$ cat config.mk
export PLATFORM = asap7
export DESIGN_NAME = frame_sum_accumulator
export DESIGN_NICKNAME = d
export VERILOG_FILES = /design/src/rtl/frame_sum_accumulator.sv
export SDC_FILE = /design/constraint.sdc
export NUM_CORES = 1
export LEC_CHECK = 0
export BUFFER_PORTS_ARGS = -buffer_cell BUFx2_ASAP7_75t_R
export CORE_MARGIN = 2.5
export CORE_UTILIZATION = 40
export CORNER = TC
export CTS_BUF_LIST = BUFx4_ASAP7_75t_R BUFx8_ASAP7_75t_R
export CTS_CLUSTER_DIAMETER = 40
export CTS_CLUSTER_SIZE = 16
export DETAILED_ROUTE_END_ITERATION = 8
export GPL_TIMING_DRIVEN = 1
export HOLD_SLACK_MARGIN = 10.0
export PLACE_DENSITY_LB_ADDON = 0.1
export SYNTH_ARGS = -nofsm -noshare
export SYNTH_HDL_FRONTEND = slang
export SYNTH_SLANG_ARGS = --single-unit
$ cat constraint.sdc
# times in ps, capacitances in fF
create_clock -name CLK -period 820 [get_ports CLK]
set_clock_uncertainty 20 [all_clocks]
set_input_delay 82 -clock CLK [delete_from_list [all_inputs] [get_ports CLK]]
set_output_delay 82 -clock CLK [all_outputs]
set_load 2 [all_outputs]
$ cat src/rtl/frame_sum_accumulator.sv
// Frame-aware multi-channel line-sum accumulator with valid/ready on both sides.
// Define FRAME_ACC_SAT_EN to clamp on overflow instead of wrapping.
module frame_sum_accumulator #(
    parameter int NUM_CH       = 1,
    parameter int LINE_SIZE    = 640,
    parameter int PIXEL_SIZE   = 8,
    parameter int NUM_OF_LINES = 480,
    parameter int LINE_SUM_W   = $clog2(LINE_SIZE) + 2 * PIXEL_SIZE,
    parameter int NUM_LINES    = NUM_OF_LINES,
    parameter int ACC_W        = $clog2(NUM_LINES) + LINE_SUM_W
) (
    input  logic                         CLK,
    input  logic                         reset,
    input  logic                         frame_start,
    input  logic                         in_valid,
    output logic                         in_ready,
    input  logic [NUM_CH*LINE_SUM_W-1:0] in_sum,
    output logic                         out_valid,
    input  logic                         out_ready,
    output logic [NUM_CH*ACC_W-1:0]      out_sum,
    output logic [$clog2(NUM_LINES+1)-1:0] out_lines,
    output logic [NUM_CH-1:0]            out_ovf,
    output logic                         frame_err
);

    localparam int CNT_W = $clog2(NUM_LINES + 1);
    localparam int SUM_W = ACC_W + 1;

    typedef enum logic [1:0] {
        S_IDLE,
        S_ACCUM,
        S_HOLD
    } state_e;

    state_e state_q, state_d;

    logic [NUM_CH-1:0][ACC_W-1:0] acc_q, acc_d;
    logic [NUM_CH-1:0][SUM_W-1:0] sum_w;
    logic [NUM_CH-1:0]            ovf_q, ovf_d;
    logic [CNT_W-1:0]             cnt_q, cnt_d, cnt_nxt;
    logic                         pend_q, pend_d;
    logic                         err_q, err_d;

    logic xfer, trunc, hs, start_hs, clr;

    always_comb begin
        xfer     = in_valid && (state_q == S_ACCUM);
        trunc    = frame_start && (state_q == S_ACCUM);
        hs       = out_ready && (state_q == S_HOLD);
        start_hs = pend_q || frame_start;
        clr      = ((state_q == S_IDLE) && frame_start)
                || (hs && start_hs)
                || (trunc && !xfer);
        cnt_nxt  = (trunc ? CNT_W'(0) : cnt_q) + CNT_W'(1);
    end

    // A truncating beat starts from zero, so it is line 0 of the new frame
    always_comb begin
        sum_w = '0;
        for (int c = 0; c < NUM_CH; c++) begin
            sum_w[c] = SUM_W'(trunc ? ACC_W'(0) : acc_q[c])
                     + SUM_W'(in_sum[c*LINE_SUM_W +: LINE_SUM_W]);
        end
    end

    always_ff @(posedge CLK or negedge reset) begin
        if (!reset) begin
            state_q <= S_IDLE;
        end else begin
            state_q <= state_d;
        end
    end

    always_comb begin
        state_d = state_q;
        unique case (state_q)
            S_IDLE: begin
                if (frame_start) state_d = S_ACCUM;
            end
            S_ACCUM: begin
                if (xfer && cnt_nxt == CNT_W'(NUM_LINES)) state_d = S_HOLD;
            end
            S_HOLD: begin
                if (hs) state_d = start_hs ? S_ACCUM : S_IDLE;
            end
            default: state_d = S_IDLE;
        endcase
    end

    always_comb begin
        in_ready  = (state_q == S_ACCUM);
        out_valid = (state_q == S_HOLD);
        out_sum   = acc_q;
        out_lines = cnt_q;
        out_ovf   = ovf_q;
        frame_err = err_q;
    end

    always_comb begin
        acc_d  = acc_q;
        ovf_d  = ovf_q;
        cnt_d  = cnt_q;
        pend_d = pend_q;
        err_d  = trunc;
        if (clr) begin
            acc_d = '0;
            ovf_d = '0;
            cnt_d = '0;
        end
        if (xfer) begin
            cnt_d = cnt_nxt;
            for (int c = 0; c < NUM_CH; c++) begin
                ovf_d[c] = (ovf_q[c] && !trunc) || sum_w[c][ACC_W];
`ifdef FRAME_ACC_SAT_EN
                acc_d[c] = ovf_d[c] ? {ACC_W{1'b1}} : sum_w[c][ACC_W-1:0];
`else
                acc_d[c] = sum_w[c][ACC_W-1:0];
`endif
            end
        end
        if (state_q == S_HOLD) begin
            pend_d = hs ? 1'b0 : (pend_q || frame_start);
        end
    end

    always_ff @(posedge CLK or negedge reset) begin
        if (!reset) begin
            acc_q  <= '0;
            ovf_q  <= '0;
            cnt_q  <= '0;
            pend_q <= 1'b0;
            err_q  <= 1'b0;
        end else begin
            acc_q  <= acc_d;
            ovf_q  <= ovf_d;
            cnt_q  <= cnt_d;
            pend_q <= pend_d;
            err_q  <= err_d;
        end
    end

endmodule
# Word level (Yosys, flattened, before mapping)
# Index checks and enable logic that the tools add are counted.
dict set report word_totals {
  reg_bits 49
  in_bits 31
  out_inout_bits 48
  wordCells 45
}
dict set report classes {
  addsub 2
  eq_ne 6
  mux 14
  reduce_logical 17
}
# op count
set ops {}
lappend ops {{$mux W35} 3}
lappend ops {{$add A35 B26 Y36} 1}
lappend ops {{$mux W9} 3}
lappend ops {{$add A9 B1 Y9 const B} 1}
lappend ops {{$eq A9 B9 Y1 const B} 1}
lappend ops {{$logic_and A1 B1 Y1} 8}
lappend ops {{$mux W2} 3}
lappend ops {{$pmux W2 S3} 1}
lappend ops {{$logic_or A1 B1 Y1} 4}
lappend ops {{$mux W1} 4}
lappend ops {{$ne A2 B1 Y1 const B} 2}
lappend ops {{$reduce_and A3 Y1} 1}
lappend ops {{$eq A2 B1 Y1 const B} 1}
lappend ops {{$eq A2 B2 Y1 const B} 1}
lappend ops {{$logic_not A1 Y1} 2}
lappend ops {{$logic_not A2 Y1} 1}
lappend ops {{$ne A2 B2 Y1 const B} 1}
lappend ops {{$reduce_bool A2 Y1} 1}

# Logic depth before layout (Yosys ltp)
# Gate-level depths: netlist of run 1.
dict set report depth {
  ltp_word 8
  mapped_depth 18
  ltp_nobuf 12
}

# Least setup slack after synthesis of run 1
# No wires, ideal clock.
dict set report synth_path {
  path_kind {input-to-reg}
  from {in frame_start}
  to {reg acc_q (netlist bit out_sum[29])}
  setup_ps 19.0
  t_arrival_ps 547.2
  t_required_ps 781.0
  path_slack_ps 233.9
  path_stages 18
  n_path_buf 6
  cell_sequence {BUFx12f > INVx8 > OR3x1 > BUFx2 > BUFx3 > BUFx2 > BUFx2 > AND3x1 > FAx1 > INVx1 > AO31x2 > AO211x2 > AND2x4 > OA21x2 > AO22x2 > BUFx6f > AND5x1 > AO211x2}
}
dict set report synth_via {
  elab_chain_len 5
  elab_cells_between_ends 11
  cone_classes {add/sub: 1; mux: 2; reduce/logical: 8}
}
# element line
set synth_lines {}
lappend synth_lines {{start: declaration} 14} ;# input logic frame_start,
lappend synth_lines {{parallel branches: the longest is 5 deep, another holds $add A35 B26 Y36} --}
lappend synth_lines {{end signal: assignment} 128} ;# acc_q <= '0;
lappend synth_lines {{end signal: assignment} 134} ;# acc_q <= acc_d;
lappend synth_lines {{end: declaration} 37} ;# logic [NUM_CH-1:0][ACC_W-1:0] acc_q, acc_d;
# Parallel ways; which one is timed is not known.
# A chain may end at the register's enable or synchronous reset.

# Worst setup path in the final report of run 1
dict set report layout_path {
  from {reg state_q[1]}
  to {reg acc_q (netlist bit out_sum[29])}
}
dict set report layout_via {
  elab_chain_len 6
  elab_cells_between_ends 16
  cone_classes {add/sub: 1; eq/ne: 2; mux: 2; reduce/logical: 11}
}
# element line
set layout_lines {}
lappend layout_lines {{start: declaration} 35} ;# state_e state_q, state_d;
lappend layout_lines {{start signal: assignment} 70} ;# state_q <= state_d;
lappend layout_lines {{parallel branches: the longest is 6 deep, another holds $add A35 B26 Y36} --}
# Parallel ways; which one is timed is not known.

==> flow_summary.json, run 1 <==
{
  "place.gp.congestion": 0.565,
  "cts_buffer_depth": 2,
  "cts_sinks": 49,
  "status": "complete, no violations",
  "rrSetupSlack_ps": 214,
  "cts_resized": 0,
  "stdcell_area_sq_um": 84.8,
  "drt_wl_total_um": 2040,
  "sw_frac_of_total_pct": 43.6,
  "pwr-share-clk_pct": 12.4,
  "clock_latency_ps": 62,
  "slowest_delay_ps": 64,
  "timing.rr.end": "out_sum[29]",
  "worstReg2RegStart": "state_q[1]",
  "period_needed_ps": 606,
  "synthFlopType": "DFFASRHQNx1",
  "drv_slew": 0,
  "p_int_uw": 187,
  "clk_pin_slew_ps": 30,
  "setup_tns_ps": 0,
  "holdBufCountCts": 1,
  "async_reset_ff_share_pct": 100,
  "grtUsageTotal_pct": 6.78,
  "worstHoldPathType": "in -> reg",
  "fmax_mhz": 1650,
  "drt_first_pass_iters": 4,
  "startpoint_type": "flop",
  "peakVddDrop_mv": 0.953,
  "cts_tree": "done",
  "first_iter_violations": 165,
  "netlist-cell-type-count": 49,
  "cts_buffers": 5,
  "total_power_uw": 331,
  "wl_per_cell_um": 2.60,
  "yosysWarnings": 1,
  "cp_cell_sequence": "BUFx3, INVx2, OR3x1, BUFx3, AND2x2, FAx1, INVx1, AO31x2, AO211x2, AND2x4, OA21x2, AO22x2, AND5x1, AO211x2",
  "cp.arrival_ps": 631,
  "grt_overflow_total": 0,
  "fin_crit_sh_pct": 73.9,
  "critPathCaptureType": "flop",
  "tightest_slew_ps": 235,
  "yosysSeqAreaShare_pct": 24.4,
  "max_cap_violations": 0,
  "avgSynthCellArea_sq_um": 0.131,
  "die_width_um": 18.8,
  "crit_required_ps": 845,
  "port_buffers": 78,
  "grt_max_degree": 50,
  "syn_inst": 581,
  "area_growth_pct": 11.3,
  "critPathSlowestCell": "BUFx3",
  "min_to": "pend_q",
  "pwr_density_cell_nw_per_um2": 3910,
  "p_seq_share_pct": 24.3,
  "worstSetupPathType": "reg -> reg",
  "nets": 715,
  "core_area_sq_um": 185,
  "rows": 50,
  "holdWs_ps": 23.7,
  "yosys_register_bits": 49,
  "detail-route-antenna-nets": 0,
  "placed_area_sq_um": 83.8,
  "grt_pass1_vias": 5631,
  "power.leakage_nw": 63.3,
  "clockRootBuffer": "BUFx4",
  "fillers": 992,
  "drc": 0,
  "die_h_um": 18.8,
  "diodes": 0,
  "htreeDepth": 2,
  "syn_area_sq_um": 76.1,
  "rsz0062_at_grt": "no",
  "utilization_pct": 45.8,
  "io_pins": 79,
  "cp_max_fo": 48,
  "cts_setup_buffers": 0,
  "finalSetupViolCount": 0,
  "vias_per_cell": 7.80,
  "dr_total_vias": 6112,
  "dp_hpwl_um": 1540,
  "slew_headroom_pct": 26.5,
  "hold_violations": 0,
  "grt_pass1_wl_um": 3060,
  "min_path_cells": 3,
  "drive_gt1_share_pct": 44.3,
  "dieArea_sq_um": 353,
  "power_switching_uw": 145,
  "combPwrFrac_pct": 63.4,
  "min-delay-start": "out_ready",
  "initial_utilization_pct": 41.1,
  "reg2regPathDepth": 14
}
## cell usage after synthesis, types with 12 or more instances
cell / number / area, sq um
INVx1: 61 / 2.67
DFFASRHQNx1: 49 / 18.6
AO21x1: 46 / 4.02
AND2x2: 43 / 3.76
OA21x2: 32 / 3.27
AO32x1: 30 / 3.50
XNOR2x2: 28 / 4.49
BUFx2: 25 / 1.82
OA211x2: 25 / 2.92
NAND2x1: 24 / 2.10
XOR2x2: 21 / 3.37
AND3x1: 20 / 1.75
OAI21x1: 19 / 2.22
NOR2x1: 14 / 1.22
OA31x2: 13 / 2.84
OR3x1: 13 / 1.14
AO31x2: 12 / 2.80
## metal layers
layer	wire, um	global-route usage (%)	vias to the layer above
M7	0	0	-
M6	0	0	0
M5	80	1.78	0
M4	196	2.27	54
M3	999	14.1	347
M2	760	14.7	3448
M1	-	-	2263
## placed cells by master (no fill, tap or decap), types with 6 or more instances in the layout
| cell | n |
|---|---|
| DFFASRHQNx1 | 49 |
| OR3x1 | 13 |
| AND3x1 | 20 |
| AO32x1 | 30 |
| OR2x2 | 11 |
| AO21x1 | 46 |
| AND2x2 | 43 |
| NAND2x1 | 24 |
| OA21x2 | 32 |
| OA211x2 | 25 |
| AND4x1 | 11 |
| MAJx2 | 9 |
| XNOR2x2 | 28 |
| OA31x2 | 13 |
| AO31x2 | 12 |
| OR4x1 | 10 |
| XOR2x2 | 21 |
| NOR2x1 | 14 |
| BUFx2 | 79 |
| INVx1 | 61 |
| TIEHIx1 | 49 |
| OAI21x1 | 19 |
| BUFx4 | 6 |
## layout make-up
| type | instances | area (sq um) | area share, % |
|---|---|---|---|
| tap | 100 | 2.92 | 3.44 |
| tie | 49 | 2.14 | 2.53 |
| clock inverter | 2 | 0.175 | 0.206 |
| multi-input combinational | 430 | 51.2 | 60.4 |
| clock buffer | 6 | 0.612 | 0.722 |
| timing repair buffer | 83 | 6.17 | 7.28 |
| sequential | 49 | 18.6 | 21.9 |
| inverter | 65 | 2.99 | 3.53 |
## worst max-delay path by stage
stage	from	end	slack (ps)
after global placement	frame_start	out_sum[26]	213
final	state_q[1]	out_sum[29]	214
after detailed placement	frame_start	out_sum[26]	207
after CTS	state_q[1]	out_sum[29]	220
after floorplan	frame_start	out_sum[29]	234
after global routing	state_q[1]	out_sum[29]	198
## worst max-delay path: cells and delay by family (launching register included)
family                   cells  cell delay [ps]
adder cells (fa/ha/maj)      1               26
AND/OR/NAND/NOR              4              139
AO/OA/AOI/OAI                5              153
buffers and inverters        4              176
flip-flops                   1               60
## metrics by stage
step	setup slack, ps	std cells
2_1_floorplan	234	629
3_3_place_gp	213	774
3_5_place_dp	207	774
4_1_cts	220	783
5_1_grt	198	784
6_report	214	784
## cells by family after synthesis
logic type / synth area share [%]
simple gates: 19.0
compound gates: 35.9
fa+ha+maj: 1.82
xor+xnor: 10.6
flops: 24.4
buf+inv: 8.31
other cells: 0.0574
## sequential cells by signal, summed over array words and instances (netlist names)
signal,count
frame_err,1
out_lines,9
out_ovf,1
out_sum,35
pend_q,1
state_q,2
## power groups by stage
stage          logic, mW  clock network [mW]  registers [mW]
6_report           0.210              0.0410          0.0805
5_1_grt            0.220              0.0439          0.0813
4_1_cts            0.211              0.0417          0.0804
3_5_place_dp       0.211                   0          0.0822
2_1_floorplan      0.179                   0          0.0774
3_3_place_gp       0.210                   0          0.0820
Note: power is estimated with default switching activity, not from simulation.
==> inputs of run 2 (changes only) <==
--- a/config.mk
+++ b/config.mk
@@ -5,6 +5,7 @@
 export SDC_FILE = /design/constraint.sdc
 export NUM_CORES = 1
 export LEC_CHECK = 0
+export ABC_AREA = 1
 export BUFFER_PORTS_ARGS = -buffer_cell BUFx2_ASAP7_75t_R
 export CORE_MARGIN = 2.5
 export CORE_UTILIZATION = 40
==> constraint.sdc (replaced) <==
# times in ps, capacitances in fF
create_clock -name CLK -period 500 [get_ports CLK]
set_clock_uncertainty 20 [all_clocks]
set_input_delay 50 -clock CLK [delete_from_list [all_inputs] [get_ports CLK]]
set_output_delay 50 -clock CLK [all_outputs]
set_load 2 [all_outputs]
==> flow_summary.json, run 2 <==
{
  "status": "complete, no violations",
  "synth_commonest_cells": "124 x INVx1, 81 x OAI21x1, 58 x NAND2x1, 58 x NOR2x1, 58 x XOR2x2",
  "setup_tns_ps": 0,
  "hold_violations": 0,
  "cp_common_cell": "NAND2x1",
  "die_width_um": 18.7,
  "grtUsageTotal_pct": 6.12,
  "cp_max_fo": 15,
  "synthFlopType": "DFFASRHQNx1",
  "first_iter_violations": 72,
  "combPwrFrac_pct": 70.0,
  "avgSynthCellArea_sq_um": 0.121,
  "dr_total_vias": 5537,
  "p_seq_share_pct": 20.8,
  "startpoint_type": "flop",
  "initial_utilization_pct": 41.4,
  "clk_pin_slew_ps": 32,
  "worstSetupPathType": "reg -> reg",
  "port_buffers": 78,
  "diodes": 0,
  "synth_top_area_share_pct": 24.9,
  "tightest_slew_ps": 236,
  "async_reset_ff_share_pct": 100,
  "dp_hpwl_um": 1430,
  "final_cell_mix": "124 x INVx1, 82 x BUFx2, 81 x OAI21x1",
  "cts_tree": "done",
  "cp.arrival_ps": 479,
  "power_switching_uw": 348,
  "clock_latency_ps": 63,
  "slowest_delay_ps": 85,
  "cts_setup_buffers": 0,
  "drt_wl_total_um": 1730,
  "nets": 777,
  "netlist-cell-type-count": 39,
  "syn_inst": 616,
  "cp-startpoint": "state_q[1]",
  "area_growth_pct": 14.6,
  "critPathSlowestCell": "DFFASRHQNx1",
  "drc": 0,
  "p_int_uw": 359,
  "wl_per_cell_um": 2.05,
  "grt_max_degree": 50,
  "worstReg2RegStart": "state_q[1]",
  "grt_pass1_vias": 5253,
  "yosysSeqAreaShare_pct": 24.9,
  "worstHoldPathType": "in -> async",
  "critPathBufInv": 2,
  "grt_overflow_total": 0,
  "rows": 49,
  "cts_buffer_depth": 2,
  "clockRootBuffer": "BUFx4",
  "drv_slew": 0,
  "crit_required_ps": 527,
  "crit_family": "simple AND/OR/NAND/NOR gates",
  "synth_top_cells_by_area": "DFFASRHQNx1 25%, OAI21x1 13%, XOR2x2 12%",
  "finalSetupViolCount": 0,
  "drive_gt1_share_pct": 28.6,
  "pwr_density_cell_nw_per_um2": 8270,
  "place.gp.congestion": 0.552,
  "syn_area_sq_um": 74.5,
  "holdWs_ps": 8.56,
  "vias_per_cell": 6.56,
  "fillers": 1010,
  "io_pins": 79,
  "yosysTopAreaCell": "DFFASRHQNx1",
  "yosysWarnings": 1,
  "layout_commonest_cell": "INVx1",
  "fmax_mhz": 2210,
  "cts_buffers": 5,
  "yosysMostFrequentCell": "INVx1",
  "peakVddDrop_mv": 1.98,
  "sw_frac_of_total_pct": 49.2,
  "grt_pass1_wl_um": 2730,
  "core_area_sq_um": 180,
  "fin_crit_sh_pct": 90.4,
  "yosys_register_bits": 49,
  "largest_reg_flops": 35,
  "dieArea_sq_um": 348,
  "htreeDepth": 2,
  "pwr-share-clk_pct": 9.2,
  "period_needed_ps": 452,
  "power.leakage_nw": 61.9,
  "max_cap_violations": 0,
  "cts_sinks": 49,
  "detail-route-antenna-nets": 0,
  "critPathCaptureType": "flop",
  "utilization_pct": 47.4,
  "rsz0062_at_grt": "no",
  "die_h_um": 18.7,
  "slew_headroom_pct": 26.4,
  "cp_cell_sequence": "NAND2x2, BUFx6f, OAI21x1, XOR2x2, NAND2x1, INVx1, NAND2x1, NOR2x1, NAND2x1, AOI21x1, OAI21x1, AND2x2, AO21x2",
  "drt_first_pass_iters": 4
}
run 2: worst paths after layout:
check,end,slack (ps),cells past startpoint
hold / removal,out_sum[15],9,1
min in group CLK,out_sum[0],14,4
max in group asynchronous,out_lines[2],401,1
setup reg to reg,out_sum[31],48,13
setup / recovery,out_sum[31],48,13
hold reg to reg,out_sum[19],37,1
run 2: through the flow:
stage | total power, mW | setup slack, ps | cell area (sq um) | cells
after global placement | 0.648 | 60.1 | 84.2 | 832
after detailed placement | 0.649 | 55.1 | 84.2 | 832
final | 0.707 | 48.1 | 85.4 | 844
after global routing | 0.743 | 28.0 | 85.4 | 844
after CTS | 0.715 | 50.3 | 85.4 | 844
after floorplan | 0.565 | 71.6 | 76.6 | 664
run 2: kinds of logic after synthesis:
logic type,count (synthesis),share of synthesized area (%)
flip-flops,49,24.9
XOR/XNOR,64,13.8
buffers and inverters,143,10.0
other,1,0.0587
AND/OR/NAND/NOR,171,21.9
AO/OA/AOI/OAI,187,29.0
adder cells (fa/ha/maj),1,0.274
run 2: area by class of cell:
cell class / instances / area [sq um] / share of cell area, %
inverters: 126 / 5.54 / 6.49
clock inverters: 3 / 0.452 / 0.529
repair buffers: 91 / 6.88 / 8.06
tie cells: 49 / 2.14 / 2.51
multi-input cells: 423 / 48.4 / 56.7
flip-flops and latches: 49 / 18.6 / 21.7
well taps: 98 / 2.86 / 3.35
clock buffers: 5 / 0.510 / 0.597
run 2: power groups by stage:
stage	clock network (mW)	logic (mW)	registers, mW
after floorplan	0	0.416	0.149
after global routing	0.0703	0.524	0.149
after detailed placement	0	0.499	0.151
after global placement	0	0.497	0.150
final	0.0649	0.495	0.147
after CTS	0.0672	0.501	0.147
run 2: layer usage:
layer  vias up  GRT usage, %  wire length (um)
M2        3105          13.8               711
M1        2171             -                 -
M6           0             0                 0
M3         217          11.9               810
M5           0          1.63                66
M7           -             0                 0
M4          44          2.46               144
run 2: what timing repair did:
item | CTS | global route
setup endpoints to repair | 0 | 0
endpoints found under the hold margin | 11 | 0
hold buffers | 4 | 0
resized for setup | 0 | 0
==> inputs of run 3 (changes only) <==
--- a/config.mk
+++ b/config.mk
@@ -17,6 +17,7 @@
 export GPL_TIMING_DRIVEN = 1
 export HOLD_SLACK_MARGIN = 10.0
 export PLACE_DENSITY_LB_ADDON = 0.1
+export REMOVE_ABC_BUFFERS = 1
 export SYNTH_ARGS = -nofsm -noshare
 export SYNTH_HDL_FRONTEND = slang
 export SYNTH_SLANG_ARGS = --single-unit
==> flow_summary.json, run 3 (synthesized netlist as in run 2, its figures left out) <==
{
  "p_int_uw": 360,
  "drv_slew": 0,
  "total_power_uw": 708,
  "max_cap_violations": 0,
  "area_growth_pct": 14.6,
  "cp.arrival_ps": 483,
  "final_cell_mix": "124 x INVx1, 83 x BUFx2, 81 x OAI21x1",
  "worstSetupPathType": "reg -> reg",
  "rrSetupSlack_ps": 44,
  "cts_tree": "done",
  "cts_resized": 0,
  "clockRootBuffer": "BUFx4",
  "die_h_um": 18.7,
  "detail-route-antenna-nets": 0,
  "core_area_sq_um": 180,
  "pwr-share-clk_pct": 9.4,
  "startpoint_type": "flop",
  "peakVddDrop_mv": 2.03,
  "status": "complete, no violations",
  "cts_setup_buffers": 0,
  "clock_latency_ps": 64,
  "p_seq_share_pct": 20.9,
  "pre_cts_slack_ps": 47.4,
  "crit_required_ps": 527,
  "cts_sinks": 49,
  "io_pins": 79,
  "cts_buffer_depth": 2,
  "power.leakage_nw": 62.2,
  "drc": 0,
  "grt_pass1_wl_um": 2750,
  "die_width_um": 18.7,
  "m3RoutedLength_um": 815,
  "layout_setup_ws_ps": 43.7,
  "diodes": 0,
  "first_iter_violations": 46,
  "hold_violations": 0,
  "cts_buffers": 5,
  "slew_headroom_pct": 34.5,
  "rsz0062_at_grt": "no",
  "rows": 49,
  "initial_utilization_pct": 41.4,
  "grtUsageTotal_pct": 6.18,
  "cp_max_fo": 12,
  "dr_wl_m4_um": 161,
  "fin_crit_sh_pct": 91.3,
  "grt_max_degree": 50,
  "critPathCaptureType": "flop",
  "period_needed_ps": 456,
  "drive_gt1_share_pct": 28.7,
  "dp_hpwl_um": 1400,
  "finalSetupViolCount": 0,
  "layout_commonest_cell": "INVx1",
  "grt_pass1_vias": 5206,
  "dieArea_sq_um": 348,
  "sw_frac_of_total_pct": 49.2,
  "grt_overflow_total": 0,
  "power_switching_uw": 348,
  "tightest_slew_ps": 210,
  "holdBufCountCts": 5,
  "dr_total_vias": 5517,
  "htreeDepth": 2,
  "highest_layer": "M5",
  "worstHoldPathType": "in -> async",
  "drt_wl_total_um": 1730,
  "largest_reg_flops": 35,
  "pwr_density_cell_nw_per_um2": 8290,
  "port_buffers": 78,
  "drt_first_pass_iters": 3,
  "clk_pin_slew_ps": 32,
  "fmax_mhz": 2190,
  "place.gp.congestion": 0.548,
  "nets": 779,
  "vias_per_cell": 6.52,
  "wl_m2_um": 682,
  "wl_per_cell_um": 2.05,
  "combPwrFrac_pct": 69.7
}
run 3: path summary, 6_finish.rpt:
| path | start | to | depth (start not counted) |
|---|---|---|---|
| max | state_q[1] | out_sum[31] | 13 |
| min | reset | out_sum[13] | 3 |
| max reg2reg | state_q[1] | out_sum[31] | 13 |
| min reg2reg | out_sum[1] | out_sum[1] | 1 |
| max in group asynchronous | reset | out_sum[1] | 3 |
| min in group CLK | in_sum[0] | out_sum[0] | 4 |
run 3: worst max-delay path, stage by stage (launching register included):
cell,delay [ps]
DFFASRHQNx1,86
NAND2x2,41
BUFx6f,32
OAI21x1,19
XOR2x2,41
NAND2x1,28
INVx1,15
NAND2x1,17
NOR2x1,19
NAND2x1,17
AOI21x1,15
OAI21x1,31
AND2x2,29
AO21x2,19
run 3: routing by layer:
metal  vias up  track usage (%)
M7           -                0
M6           0                0
M5           0             1.68
M4          51             2.53
M3         237             12.3
M2        3054             13.4
M1        2175                -
run 3: final cells by class:
type / instances / area (sq um)
flip-flops and latches: 49 / 18.6
tie cells: 49 / 2.14
clock buffers: 5 / 0.510
multi-input cells: 423 / 48.4
clock inverters: 3 / 0.262
fillers: 1026 / 94.7
repair buffers: 93 / 7.04
inverters: 126 / 5.54
well taps: 98 / 2.86
run 3: metrics by stage:
stage	hold slack (ps)	setup TNS (ps)	std cells	area [sq um]	util (%)
after floorplan	8.84	-7477	647	74.7	-
after global routing	12.1	0	846	85.4	47.4
final	5.36	0	846	85.4	47.4
after global placement	36.5	0	833	84.2	46.8
after CTS	13.1	0	846	85.4	47.4
after detailed placement	36.5	0	833	84.2	46.8
run 3: power by group through the flow:
stage	Combinational (mW)	Clock, mW	Sequential, mW
floorplan	0.402	0	0.155
global placement	0.497	0	0.151
detailed placement	0.498	0	0.151
CTS	0.500	0.0680	0.148
global route	0.524	0.0723	0.150
finish	0.494	0.0666	0.148
